`config.mk`:
```
export PLATFORM = asap7
export DESIGN_NAME = inv_shift_rows
export DESIGN_NICKNAME = d
export VERILOG_FILES = /design/src/rtl/aes_pkg.sv /design/src/rtl/aes_row_rotate.sv /design/src/rtl/inv_shift_rows.sv
export SDC_FILE = /design/constraint.sdc
export NUM_CORES = 1
export LEC_CHECK = 0
export ABC_AREA = 1
export BUFFER_PORTS_ARGS = -buffer_cell BUFx2_ASAP7_75t_R
export CAP_MARGIN = 20
export CORE_UTILIZATION = 53
export CORNER = BC
export CTS_CLUSTER_SIZE = 8
export DETAILED_ROUTE_END_ITERATION = 10
export PLACE_DENSITY = 0.83
export SYNTH_ARGS = -nofsm -noshare
export SYNTH_HDL_FRONTEND = slang
export SYNTH_SLANG_ARGS = --single-unit
```
`constraint.sdc`:
```
# times in ps, capacitances in fF
create_clock -name clk -period 280 [get_ports clk]
set_input_delay 14 -clock clk [delete_from_list [all_inputs] [get_ports clk]]
set_output_delay 14 -clock clk [all_outputs]
set_load 1 [all_outputs]
```
`src/rtl/aes_pkg.sv`:
```
// Shared AES constants, state type and byte-position helper.
package aes_pkg;

  localparam int AES_STATE_W = 128;
  localparam int AES_BYTE_W  = 8;
  localparam int AES_NB      = 4;

  typedef logic [AES_STATE_W-1:0] aes_state_t;

  // Byte k = col*4 + row occupies [127-8k -: 8]; return its lsb position.
  function automatic int byte_lsb(input int row, input int col);
    return AES_STATE_W - AES_BYTE_W * (col * AES_NB + row + 1);
  endfunction

endpackage

```
`src/rtl/aes_row_rotate.sv`:
```
// Combinational ShiftRows permutation: fwd=0 rotates row r right by r (inverse),
// fwd=1 rotates row r left by r (forward).
module aes_row_rotate
  import aes_pkg::*;
(
  input  aes_state_t in_state,
  input  logic       fwd,
  output aes_state_t out_state
);

  for (genvar r = 0; r < AES_NB; r++) begin : g_row
    for (genvar c = 0; c < AES_NB; c++) begin : g_col
      assign out_state[byte_lsb(r, c) +: AES_BYTE_W] = fwd
        ? in_state[byte_lsb(r, (c + r) % AES_NB) +: AES_BYTE_W]
        : in_state[byte_lsb(r, (c + AES_NB - r) % AES_NB) +: AES_BYTE_W];
    end
  end

endmodule

```
`src/rtl/inv_shift_rows.sv`:
```
// AES InvShiftRows pipeline stage with valid/ready flow control.
// Optional macro INV_SHIFT_ROWS_FWD_EN adds a fwd port selecting forward ShiftRows.
module inv_shift_rows
  import aes_pkg::*;
#(
  parameter int REG_OUT = 1
)
(
  input  logic         clk,
  input  logic         rst,
  input  logic         in_valid,
  output logic         in_ready,
  input  logic [127:0] in_state,
`ifdef INV_SHIFT_ROWS_FWD_EN
  input  logic         fwd,
`endif
  output logic         out_valid,
  input  logic         out_ready,
  output logic [127:0] out_state
);

  // Handshake: a beat moves on a rising edge when valid && ready; a held
  // valid keeps its data stable until the matching ready is seen.

  logic       dir;
  aes_state_t perm;

`ifdef INV_SHIFT_ROWS_FWD_EN
  assign dir = fwd;
`else
  assign dir = 1'b0;
`endif

  aes_row_rotate u_rot (
    .in_state  (in_state),
    .fwd       (dir),
    .out_state (perm)
  );

  if (REG_OUT != 0) begin : g_reg
    logic       valid_q;
    aes_state_t state_q;

    assign in_ready  = !valid_q || out_ready;
    assign out_valid = valid_q;
    assign out_state = state_q;

    always_ff @(posedge clk or posedge rst) begin
      if (rst) begin
        valid_q <= 1'b0;
        state_q <= '0;
      end else if (in_valid && in_ready) begin
        valid_q <= 1'b1;
        state_q <= perm;
      end else if (out_ready) begin
        // Drained with nothing new: data is kept, only valid drops.
        valid_q <= 1'b0;
      end
    end
  end else begin : g_comb
    logic unused_rst;
    assign unused_rst = rst;
    assign out_valid  = in_valid;
    assign in_ready   = out_ready;
    assign out_state  = perm;
  end

endmodule

```
-- After elaboration in Yosys (flattened, before gate mapping)
Index checks and enable logic that the tools add are counted.
- add/sub/neg operators: 0
- multipliers: 0
- div/mod/pow operators: 0
- $lt $le $gt $ge: 0
- eq/ne operators: 0
- shift-type cells: 0
- multiplexer cells: 2
- bitwise logic cells: 0
- reduce and logical (&&, ||, !) cells: 4
- operators with widths (kind ; count):
    $mux 1 ; 2
    $reduce_bool 2->1 ; 1
    $logic_and 1x1->1 ; 1
    $logic_not 1->1 ; 1
    $logic_or 1x1->1 ; 1
- bits in registers: 129
- bits in latches: 0
- bits in writable memories: 0
- memory bits (read-only): 0
- bits of input ports: 132
- output and inout port bits: 130
- word-level logic and storage cells: 8
- memories: 0

-- Logic depth before layout (Yosys ltp)
Gate-level depths: netlist of run 1.
- word-level depth: 4
- depth in mapped cells: 6
- gate-level depth less buffers: 4

-- Cells and area by module
From an unflattened synthesis of run 1, not the netlist that was laid out.
- cells, all modules: 949
- area, all modules: 128.654 µm²
- by module, submodules not included (module ; instances ; cells an instance ; area an instance (µm²) ; sequential area each (µm²)):
    inv_shift_rows ; 1 ; 679 ; 105.224 ; 48.901
    aes_row_rotate ; 1 ; 270 ; 23.430 ; 0.000

-- Worst setup path after synthesis of run 1
No wires, ideal clock.
- path type: register to register
- start: register g_reg.valid_q, in the netlist out_valid
- end: register g_reg.state_q[100], in the netlist out_state[100]
- library setup time: 15.0 ps
- data arrival time: 138.1 ps
- data required time: 265.0 ps
- setup slack: 126.9 ps
- stages on the path, launching flop included: 6
- path buffers: 2
- path through: DFFASRHQNx1 OAI21x1 BUFx6f BUFx2 NAND2x1 NAND2x2
- cells in the longest elaborated chain, start to end: 3
- ends and longest elaborated chain (item ; RTL line ; RTL):
    start: declaration ; inv_shift_rows.sv:41 ; logic valid_q;
    start signal: assignment ; inv_shift_rows.sv:50 ; valid_q <= 1'b0;
    start signal: assignment ; inv_shift_rows.sv:53 ; valid_q <= 1'b1;
    start signal: assignment ; inv_shift_rows.sv:57 ; valid_q <= 1'b0;
    $logic_not 1->1 ; inv_shift_rows.sv:44 ; assign in_ready = !valid_q || out_ready;
    $logic_or 1x1->1 ; inv_shift_rows.sv:44 ;
    $logic_and 1x1->1 ; inv_shift_rows.sv:52 ; end else if (in_valid && in_ready) begin
    end signal: assignment ; inv_shift_rows.sv:54 ; state_q <= perm;
    end: declaration ; inv_shift_rows.sv:42 ; aes_state_t state_q;
Every way passes these cells.
A chain may end at the register's enable or synchronous reset.

-- Worst setup path in the final report of run 1
- start: register g_reg.valid_q, in the netlist out_valid
- end: register g_reg.state_q[26], in the netlist out_state[26]
The elaborated chain is that of the path after synthesis.

==> Flow_metrics.wiki, run 1 <==
{| class="wikitable"
! Metric !! Value
|-
| Overall die height || 16.1 um
|-
| Clock Tree Buf Depth || 2
|-
| Share of the synthesized area in compound gates (AO/OA/AOI/OAI) || 0.00222
|-
| Avg Inst Size Synth || 0.155 sq um
|-
| Outcome || completed
|-
| Remaining routing DRC violations || 0
|-
| Most frequent cell after synthesis || NAND2x2_ASAP7_75t_R
|-
| Critical path peak fanout || 18
|-
| Top Family by Delay on Critical Path || buffers and inverters
|-
| Logic pwr share || 0.347
|-
| Top cell type by total area after synthesis || DFFASRHQNx1_ASAP7_75t_R
|-
| Element type at the critical path start || register
|-
| First-pass GRT wire length || 4120 um
|-
| Crit-path max cell delay || 56 ps
|-
| Xor and xnor fraction of the mapped netlist area || 0
|-
| Hold path cells || 6
|-
| Number of synthesized register bits || 129
|-
| Number of unique standard cell types used by synthesis || 12
|-
| Transition time at the pin with the least slew margin || 136 ps
|-
| PostCTS Resize Cnt || 0
|-
| Top cell type's share of synthesized area || 0.465
|-
| Clock power share || 0.338
|-
| Total number of vias || 9,336
|-
| Main flop type after synthesis || DFFASRHQNx1_ASAP7_75t_R
|-
| Crit path arrival time || 274 ps
|-
| Combined buffer and inverter count along the critical path || 4
|-
| Worst setup slack after layout || 53.2 ps
|-
| Final critical path time including I/O delays and setup || 227 ps
|-
| Synth area leaders || DFFASRHQNx1_ASAP7_75t_R, NAND2x2_ASAP7_75t_R, NAND2x1_ASAP7_75t_R
|-
| Number of H-tree levels || 4
|-
| Placer Congestion || 0.556
|-
| Iteration-0 DRC count of the detailed router || 73
|-
| Syn. warnings || 1
|-
| Clk Latency, worst-skew pair || 61 ps
|-
| End-of-flow core utilization || 0.862
|-
| Final number of setup-violating endpoints || 0
|-
| Switching power share of the total || 0.341
|-
| Worst Skew || 3.26 ps
|-
| Average detailed-routed wire length per instance || 2.00 um
|-
| Slew margin rel. || 0.574
|-
| Setup WS pre-CTS || 85.2 ps
|-
| Fin. Hold Viols || 0
|-
| Post-route cell area || 167 sq um
|-
| Worst VDD drop || 0.00485 V
|-
| Largest net degree at the start of global routing || 58
|-
| Number of buffers added on ports || 261
|-
| Internal Pwr Total || 1470 uW
|-
| Initial Utilization || 0.544
|-
| Mean number of vias per cell || 5.78
|-
| Core ar. || 193 sq um
|-
| Number of buffers inserted to repair setup after CTS || 0
|-
| Cell-by-cell trace of the critical path || INVx4 -> AOI21x1 -> BUFx3 -> NAND2x2 -> BUFx2 -> NAND2x2 -> BUFx2
|-
| Signed area change from the synthesized netlist to the final layout || 58.4%
|-
| Unrepaired setup endpoints after global routing || no
|-
| Synthesized-area fraction occupied by adder cells || 0
|-
| Area of placed instances || 131 sq um
|-
| Mapped cell area || 105 sq um
|-
| Static leakage power || 0.0980 uW
|-
| Max Freq || 4410 MHz
|-
| Reg2reg path depth || 7
|-
| Count of fill cells added during filler insertion || 593
|-
| CTS hold repair buffers || 240
|-
| First-pass detailed-route iteration total || 4
|-
| Largest family of logic cells by synthesized area || simple AND/OR/NAND/NOR gates
|-
| Clock-pin slew on the worst setup and hold paths || 12 ps
|-
| Final ANT Viol Nets || 0
|-
| Ys async rst share || 1.00
|-
| Total Wirelength || 3220 um
|-
| All-Layer GR Usage || 0.125
|-
| HPWL after detailed placement || 1610 um
|-
| Chip width || 16.1 um
|-
| Class of the most critical hold timing path || input port to register
|-
| Root Driver || BUFx4_ASAP7_75t_R
|-
| Sum of negative setup slack || 0 ps
|-
| Crit end category || register
|-
| Cells after synthesis || 678
|-
| Share of synthesized area occupied by flip-flops and latches || 0.465
|-
| # Max-Cap Violations || 0
|-
| Share of layout cells above drive strength 1 || 0.619
|-
| Residual overflow from global routing || 0
|-
| Overall power || 2240 uW
|-
| Clock tree from TritonCTS || done
|-
| Vias in the first global route || 8,199
|-
| Power density of the placed cells || 13,400 nW/um^2
|-
| Simple-Gate Fraction of Synth Area || 0.432
|-
| Std-Cell Rows || 51
|-
| Number of CTS-inserted buffers || 17
|-
| Cell count along the critical path || 7
|-
| WP data required || 327 ps
|-
| Synth cell count leaders || NAND2x2_ASAP7_75t_R, NAND2x1_ASAP7_75t_R, INVx1_ASAP7_75t_R
|-
| TritonCTS sink count || 129
|-
| Register share of total power || 0.315
|-
| Net switching component of the power || 763 uW
|-
| Num ports || 262
|-
| Worst Setup Path Type || register to register
|-
| Worst path slowest cell || BUFx3_ASAP7_75t_R
|-
| Area of the die || 259 sq um
|-
| Number of pins with negative max-slew slack in the final report || 0
|-
| Final period utilization || 0.810
|-
| Final #Nets || 1,631
|-
| Antenna diode count || 0
|}
-- per-layer routing --
layer  wire length (um)  up-vias  share of wire  GRT usage
M1                    -     3399              -          -
M2                  888     4946           0.28      0.248
M3                 1780      834           0.55      0.265
M4                  397      157           0.12     0.0494
M5                  158        0          0.049     0.0477
M6                    0        0              0          0
M7                    0        -              0          0
-- power groups by stage --
stage	logic (uW)	registers [uW]	clock network (uW)
detailed placement	603	711	0
floorplan	419	713	0
CTS	691	700	751
global route	805	707	777
finish	777	704	755
global placement	598	709	0
-- worst reg2reg max path: cells and delay by family, from the launching register on --
| family | cells | stage delay, ps |
|---|---|---|
| flops | 1 | 52 |
| buf+inv | 4 | 100 |
| compound gates | 1 | 34 |
| simple gates | 2 | 27 |
-- area by class of cell --
cell class,count,area [sq um],share of cell area
clock buffer,22,4.26,0.0255
clock inverter,10,0.875,0.00525
multi-input combinational,388,45.7,0.274
sequential,129,48.9,0.293
timing repair buffer,702,52.5,0.315
tap,102,2.97,0.0178
tie,129,5.64,0.0339
inverter,132,5.85,0.0351
-- flip-flops by register name, indices dropped and copies added, names as in the netlist --
signal	count
out_state	128
out_valid	1
-- per-stage QoR --
stage | std cells | hold WS [ps]
finish | 1614 | 1.96
global route | 1614 | 0.0149
CTS | 1431 | -34.6
detailed placement | 1159 | 29.0
global placement | 1159 | 28.6
floorplan | 806 | 15.0
-- placed cells by master (no fill, tap or decap), drive strengths merged --
cell,synthesis,final
BUF,28,724
AOI21,1,1
OAI21,1,1
NAND2,386,386
TIEHI,1,129
INV,132,142
DFFASRHQN,129,129
-- final timing paths --
kind | endpoint | slack, ps | from
setup / recovery | out_state[26] | 53 | out_valid
min in group asynchronous | out_state[62] | 6 | rst
max in group asynchronous | out_state[72] | 193 | rst
hold reg to reg | out_state[124] | 52 | out_state[124]
setup reg to reg | out_state[26] | 53 | out_valid
hold / removal | out_state[104] | 2 | in_state[40]
-- kinds of logic after synthesis --
family / after synthesis
DFF: 129
other: 1
buffers and inverters: 160
and+or+nand+nor: 386
AOI/OAI and AO/OA: 2
No activity file was read; power rests on OpenSTA's default activity.
==> run 2: changes to the inputs <==
Settings changed: CORE_UTILIZATION 53 to 48, PLACE_DENSITY 0.83 to 0.79.
Clock period 280 ps to 195 ps, I/O delays scaled along.
==> run 2 against run 1 <==
  * The run now ends with negative setup slack unresolved
  * Sequential power increased by 43%
  * Maximum frequency increased by 3.3%
  * Setup slack got worse by 78 ps
  * Cell area increased by 5.2%
  * Clock power increased by 46%
  * Wire length decreased by 0.40%
  * Critical endpoint is now out_state[34]
==> Flow_metrics.wiki, run 2 (synthesized netlist as in run 1, its figures left out) <==
{| class="wikitable"
! Metric !! Value
|-
| Worst Skew || 3.51 ps (+0.250 ps)
|-
| Antenna diode count || 0 (unchanged)
|-
| Flip-flop count of the largest register, all copies and words added || 128 (unchanged)
|-
| Iteration-0 DRC count of the detailed router || 156 (+110%)
|-
| Overall power || 3310 uW (+48%)
|-
| Violated checks || negative setup slack
|-
| First-pass GRT wire length || 4070 um (-1.3%)
|-
| Transition time at the pin with the least slew margin || 189 ps (+53.1 ps)
|-
| Unrepaired setup endpoints after global routing || yes
|-
| Count of fill cells added during filler insertion || 729 (+23%)
|-
| Worst setup slack after layout || -24.6 ps (-77.8 ps)
|-
| Final critical path time including I/O delays and setup || 220 ps (-7.17 ps)
|-
| Placer Congestion || 0.564 (+1.4%)
|-
| Number of H-tree levels || 4 (unchanged)
|-
| Total placed cells including tap cells || 1,173 (+1.2%)
|-
| Final Instance Count excl. Fillers || 1,728 (+7.1%)
|-
| Slew margin rel. || 0.408 (-0.166)
|-
| Fin. Hold Viols || 0 (unchanged)
|-
| Clock power share || 0.331 (-0.007)
|-
| Area of placed instances || 132 sq um (+0.67%)
|-
| Total number of vias || 9,570 (+2.5%)
|-
| Crit path arrival time || 266 ps (-8 ps)
|-
| Max Freq || 4550 MHz (+3.3%)
|-
| Final number of setup-violating endpoints || 37 (+37)
|-
| WP data required || 241 ps (-86 ps)
|-
| Total Wirelength || 3210 um (-0.40%)
|-
| Number of buffers added on ports || 261 (unchanged)
|-
| HPWL after detailed placement || 1660 um (+2.9%)
|-
| Most used cells in the layout excluding fill and tap cells || BUFx2_ASAP7_75t_R, NAND2x2_ASAP7_75t_R, NAND2x1_ASAP7_75t_R
|-
| Residual overflow from global routing || 0 (unchanged)
|-
| Mean number of vias per cell || 5.54 (-4.3%)
|-
| Clock Tree Buf Depth || 2 (unchanged)
|-
| Element type at the critical path start || register
|-
| Clock tree from TritonCTS || done
|-
| Num ports || 262 (unchanged)
|-
| Switching power share of the total || 0.337 (-0.00399)
|-
| Overall die height || 16.8 um (+4.4%)
|-
| Initial Utilization || 0.489 (-0.0547)
|-
| Logic pwr share || 0.364 (+0.017)
|-
| Worst Setup Path Type || register to register
|-
| Worst VDD drop || 0.00917 V (+89%)
|-
| End-of-flow core utilization || 0.815 (-0.0467)
|-
| Critical path peak fanout || 59 (+41)
|-
| # Max-Cap Violations || 0 (unchanged)
|-
| Share of layout cells above drive strength 1 || 0.646 (+0.0272)
|-
| Most common library cell in the layout ignoring fill and taps || BUFx2_ASAP7_75t_R
|-
| Chip width || 16.8 um (+4.4%)
|-
| Clock-pin slew on the worst setup and hold paths || 12 ps (about the same)
|-
| Largest net degree at the start of global routing || 60 (+3.4%)
|-
| Register share of total power || 0.305 (-0.010)
|-
| Core ar. || 215 sq um (+11%)
|-
| Average detailed-routed wire length per instance || 1.86 um (-7.0%)
|-
| Vias in the first global route || 8,300 (+1.2%)
|-
| Internal Pwr Total || 2200 uW (+49%)
|-
| Net switching component of the power || 1120 uW (+46%)
|-
| Class of the most critical hold timing path || input port to async pin
|-
| Static leakage power || 0.103 uW (+5.5%)
|-
| Power density of the placed cells || 18,900 nW/um^2 (+41%)
|-
| Reg2reg path depth || 5 (-2)
|-
| Number of CTS-inserted buffers || 17 (unchanged)
|-
| All-Layer GR Usage || 0.113 (-0.0117)
|-
| Remaining routing DRC violations || 0 (unchanged)
|-
| Final ANT Viol Nets || 0 (unchanged)
|-
| Area of the die || 282 sq um (+9.1%)
|-
| Final period utilization || 1.13 (+0.316)
|-
| TritonCTS sink count || 129 (unchanged)
|-
| Root Driver || BUFx4_ASAP7_75t_R
|-
| Final #Nets || 1,739 (+6.6%)
|-
| First-pass detailed-route iteration total || 4 (unchanged)
|-
| Post-route cell area || 175 sq um (+5.2%)
|-
| Signed area change from the synthesized netlist to the final layout || 66.6%
|-
| Crit end category || register
|-
| Number of pins with negative max-slew slack in the final report || 0 (unchanged)
|-
| Std-Cell Rows || 54 (+5.9%)
|-
| Outcome || complete, but fails checks
|-
| Clk Latency, worst-skew pair || 61 ps (about the same)
|}
==> run 2: changes by cell type in the layout (fill, tap and decap cells not counted) <==
cell,delta
BUFx2_ASAP7_75t_R,+99
BUFx6f_ASAP7_75t_R,+4
NAND2x1_ASAP7_75t_R,-3
NAND2x2_ASAP7_75t_R,+3
BUFx10_ASAP7_75t_R,+2
BUFx3_ASAP7_75t_R,+2
BUFx4f_ASAP7_75t_R,+2
BUFx12_ASAP7_75t_R,+1
BUFx24_ASAP7_75t_R,-1
BUFx8_ASAP7_75t_R,-1
==> run 2: power by group through the flow <==
stage | Sequential, uW | Combinational [uW] | Clock (uW)
finish | 1010 | 1200 | 1100
global route | 1010 | 1250 | 1130
CTS | 1010 | 1010 | 1100
detailed placement | 1020 | 871 | 0
global placement | 1020 | 864 | 0
floorplan | 1020 | 602 | 0
==> run 2: routing by layer <==
layer | global-route usage | wire length, um | up-vias
M7 | 0 | 0 | -
M6 | 0 | 0 | 0
M5 | 0.0382 | 140 | 2
M4 | 0.0469 | 370 | 162
M3 | 0.245 | 1800 | 736
M2 | 0.222 | 903 | 5055
M1 | - | - | 3615
==> run 2: worst max-delay path, cell delays in order (launching register included) <==
cell	delay, ps
DFFASRHQNx1_ASAP7_75t_R	52
OAI21x1_ASAP7_75t_R	21
BUFx24_ASAP7_75t_R	25
NAND2x1_ASAP7_75t_R	22
NAND2x2_ASAP7_75t_R	14
BUFx2_ASAP7_75t_R	15
==> run 2: final cells by class <==
cell class | instances | area (sq um) | area share
Inverter | 132 | 5.85 | 0.0334
Clock inverter | 10 | 0.875 | 0.00499
Multi-Input combinational cell | 388 | 45.8 | 0.262
Clock buffer | 22 | 4.32 | 0.0246
Sequential cell | 129 | 48.9 | 0.279
Tie cell | 129 | 5.64 | 0.0322
Tap cell | 108 | 3.15 | 0.0180
Timing Repair Buffer | 810 | 60.7 | 0.346
==> run 2: path summary, 6_finish.rpt <==
check                           endpoint  slack (ps)     startpoint
max                        out_state[34]         -25      out_valid
min                        out_state[30]           8            rst
max reg2reg                out_state[34]         -25      out_valid
min reg2reg                out_state[94]          52  out_state[94]
max in group asynchronous  out_state[33]         133            rst
min in group clk            out_state[5]           8  in_state[101]
==> run 2: stage by stage <==
stage          worst slack [ps]  TNS, ps  hold slack [ps]
2_1_floorplan              41.9        0             10.7
3_3_place_gp               27.4        0             24.4
3_5_place_dp               24.9        0             24.8
4_1_cts                    2.15        0            -39.2
5_1_grt                   -2.28    -2.76             6.34
6_report                  -24.6     -477             8.21
==> run 2: what timing repair did <==
action,4_1_cts,5_1_grt
endpoints found under the setup margin,0,19
hold buffers,245,277
hold endpoints to repair,162,109
resized for setup,0,7
setup buffers,0,1
==> run 3: changes to the inputs <==
Settings changed: CORE_ASPECT_RATIO set to 1.75.
==> run 3 against run 2 <==
  * The run still ends with negative setup slack unresolved
  * Worst hold slack got worse by 6.2 ps
  * Utilization increased by 0.092 points
  * Critical path depth increased by 3
  * Via count increased by 2.8%
  * Combinational power about the same
  * Die area increased by 0.82%
  * Sequential share of layout area decreased by 0.20 points
  * Sequential power about the same
  * Maximum frequency increased by 8.2%
  * Global-route usage increased by 0.27 points
  * Clock skew increased by 1.0 ps
  * Flip-flop and latch count unchanged
  * Critical path type unchanged
  * Critical endpoint is now out_state[25]
  * Largest power group unchanged
==> Flow_metrics.wiki, run 3 (synthesized netlist as in run 1, its figures left out) <==
{| class="wikitable"
! Metric !! Value
|-
| Outcome || complete, but fails checks
|-
| Violated checks || negative setup slack
|-
| Logic pwr share || 0.376 (+0.012)
|-
| Element type at the critical path start || register
|-
| Initial Utilization || 0.486 (-0.00297)
|-
| Worst setup slack after layout || -8.02 ps (+16.6 ps)
|-
| Crit path arrival time || 250 ps (-15 ps)
|-
| Transition time at the pin with the least slew margin || 101 ps (-88.4 ps)
|-
| Iteration-0 DRC count of the detailed router || 104 (-33%)
|-
| End-of-flow core utilization || 0.816 (+0.000918)
|-
| First-pass GRT wire length || 4110 um (+1.1%)
|-
| Crit end category || register
|-
| Number of pins with negative max-slew slack in the final report || 0 (unchanged)
|-
| Setup WS pre-CTS || 27.8 ps (+2.90 ps)
|-
| Number of buffers added on ports || 261 (unchanged)
|-
| Unrepaired setup endpoints after global routing || yes
|-
| Antenna diode count || 0 (unchanged)
|-
| Area of the die || 285 sq um (+0.82%)
|-
| Clock-pin slew on the worst setup and hold paths || 12 ps (about the same)
|-
| Share of layout cells above drive strength 1 || 0.645 (-0.00163)
|-
| Number of CTS-inserted buffers || 17 (unchanged)
|-
| Static leakage power || 0.104 uW (+0.19%)
|-
| Mean number of vias per cell || 5.58 (+0.69%)
|-
| Slew margin rel. || 0.685 (+0.276)
|-
| Chip width || 13.2 um (-22%)
|-
| Fin. Hold Viols || 0 (unchanged)
|-
| Final period utilization || 1.04 (-0.0852)
|-
| Placer Congestion || 0.555 (-1.6%)
|-
| Register share of total power || 0.311 (+0.006)
|-
| Average detailed-routed wire length per instance || 1.94 um (+4.4%)
|-
| Count of fill cells added during filler insertion || 673 (-7.7%)
|-
| Num ports || 262 (unchanged)
|-
| Vias in the first global route || 8,261 (-0.47%)
|-
| Residual overflow from global routing || 0 (unchanged)
|-
| Final number of setup-violating endpoints || 46 (+24%)
|-
| Power density of the placed cells || 18,500 nW/um^2 (-2.4%)
|-
| Clock power share || 0.313 (-0.018)
|-
| Std-Cell Rows || 72 (+33%)
|-
| TritonCTS sink count || 129 (unchanged)
|-
| Switching power share of the total || 0.326 (-0.0115)
|-
| Signed area change from the synthesized netlist to the final layout || 67.8%
|-
| WP data required || 242 ps (about the same)
|-
| Net switching component of the power || 1060 uW (-5.0%)
|-
| Largest net degree at the start of global routing || 44 (-27%)
|-
| First-pass detailed-route iteration total || 4 (unchanged)
|-
| Critical path peak fanout || 13 (-78%)
|-
| All-Layer GR Usage || 0.116 (+0.00272)
|-
| Clock Tree Buf Depth || 2 (unchanged)
|-
| Core ar. || 216 sq um (+0.61%)
|-
| Class of the most critical hold timing path || input port to async pin
|-
| Remaining routing DRC violations || 0 (unchanged)
|-
| Internal Pwr Total || 2200 uW (about the same)
|-
| Overall die height || 21.6 um (+28%)
|-
| Reg2reg path depth || 8 (+3)
|-
| Most used cells in the layout excluding fill and tap cells || BUFx2_ASAP7_75t_R, NAND2x2_ASAP7_75t_R, NAND2x1_ASAP7_75t_R
|-
| Total number of vias || 9,842 (+2.8%)
|-
| Worst VDD drop || 0.0121 V (+32%)
|-
| Worst Setup Path Type || register to register
|-
| Final #Nets || 1,746 (+0.40%)
|-
| HPWL after detailed placement || 1640 um (-1.1%)
|-
| Final ANT Viol Nets || 0 (unchanged)
|-
| Max Freq || 4930 MHz (+8.2%)
|-
| Root Driver || BUFx4_ASAP7_75t_R
|-
| Sum of negative setup slack || -122 ps (+355 ps)
|-
| Total Wirelength || 3420 um (+6.6%)
|-
| Worst Skew || 4.55 ps (+1.04 ps)
|-
| # Max-Cap Violations || 0 (unchanged)
|-
| Flip-flop count of the largest register, all copies and words added || 128 (unchanged)
|-
| Final critical path time including I/O delays and setup || 203 ps (-16.6 ps)
|-
| Clock tree from TritonCTS || done
|-
| Number of H-tree levels || 4 (unchanged)
|-
| Most common library cell in the layout ignoring fill and taps || BUFx2_ASAP7_75t_R
|-
| Clk Latency, worst-skew pair || 64 ps (+3 ps)
|}
## run 3: metal layers
layer  vias up  wire length [um]  track usage
M7           -                 0            0
M3         808              1950        0.269
M4         208               353       0.0492
M2        5201               887        0.200
M6           0                 0            0
M1        3623                 -            -
M5           2               227       0.0452
## run 3: critical path, stage by stage, from the launching register on
cell	delay (ps)
DFFASRHQNx1_ASAP7_75t_R	55
INVx4_ASAP7_75t_R	10
AOI21x1_ASAP7_75t_R	16
BUFx6f_ASAP7_75t_R	20
BUFx6f_ASAP7_75t_R	26
NAND2x2_ASAP7_75t_R	9
BUFx2_ASAP7_75t_R	17
NAND2x2_ASAP7_75t_R	7
BUFx2_ASAP7_75t_R	13
## run 3: through the flow
| step | std cells | total power, uW | instance area [sq um] | hold slack, ps |
|---|---|---|---|---|
| floorplan | 806 | 1620 | 111 | 10.7 |
| global placement | 1209 | 1890 | 133 | 24.3 |
| detailed placement | 1209 | 1890 | 133 | 24.6 |
| CTS | 1483 | 3050 | 156 | -41.0 |
| global route | 1765 | 3340 | 177 | -0.0960 |
| finish | 1765 | 3260 | 177 | 2.05 |
## run 3: area by class of cell
class / instances / area [sq um] / share of cell area
Multi-Input combinational cell: 388 / 45.7 / 0.259
Sequential cell: 129 / 48.9 / 0.277
Clock buffer: 26 / 4.59 / 0.0260
Tie cell: 129 / 5.64 / 0.0320
Timing Repair Buffer: 817 / 61.7 / 0.349
Inverter: 132 / 5.85 / 0.0331
Tap cell: 144 / 4.20 / 0.0238
## run 3: path summary, 6_finish.rpt
| check | from | slack, ps | end |
|---|---|---|---|
| min in group clk | in_state[102] | 7 | out_state[6] |
| worst max register to register | out_valid | -8 | out_state[25] |
| worst min-delay path | rst | 2 | out_state[54] |
| max in group asynchronous | rst | 121 | out_state[26] |
| worst max-delay path | out_valid | -8 | out_state[25] |
| worst min register to register | out_state[88] | 52 | out_state[88] |
## run 3: repair_timing
action,CTS,global route
gates resized for setup,0,6
hold buffers,248,276
hold endpoints to repair,166,104
setup buffers,0,6
setup endpoints to repair,0,30
## run 3: power groups by stage
stage	registers [uW]	clock network [uW]	logic [uW]
after CTS	1010	1020	1020
after global placement	1020	0	867
after floorplan	1020	0	602
after global routing	1020	1060	1270
after detailed placement	1020	0	872
final	1010	1020	1220
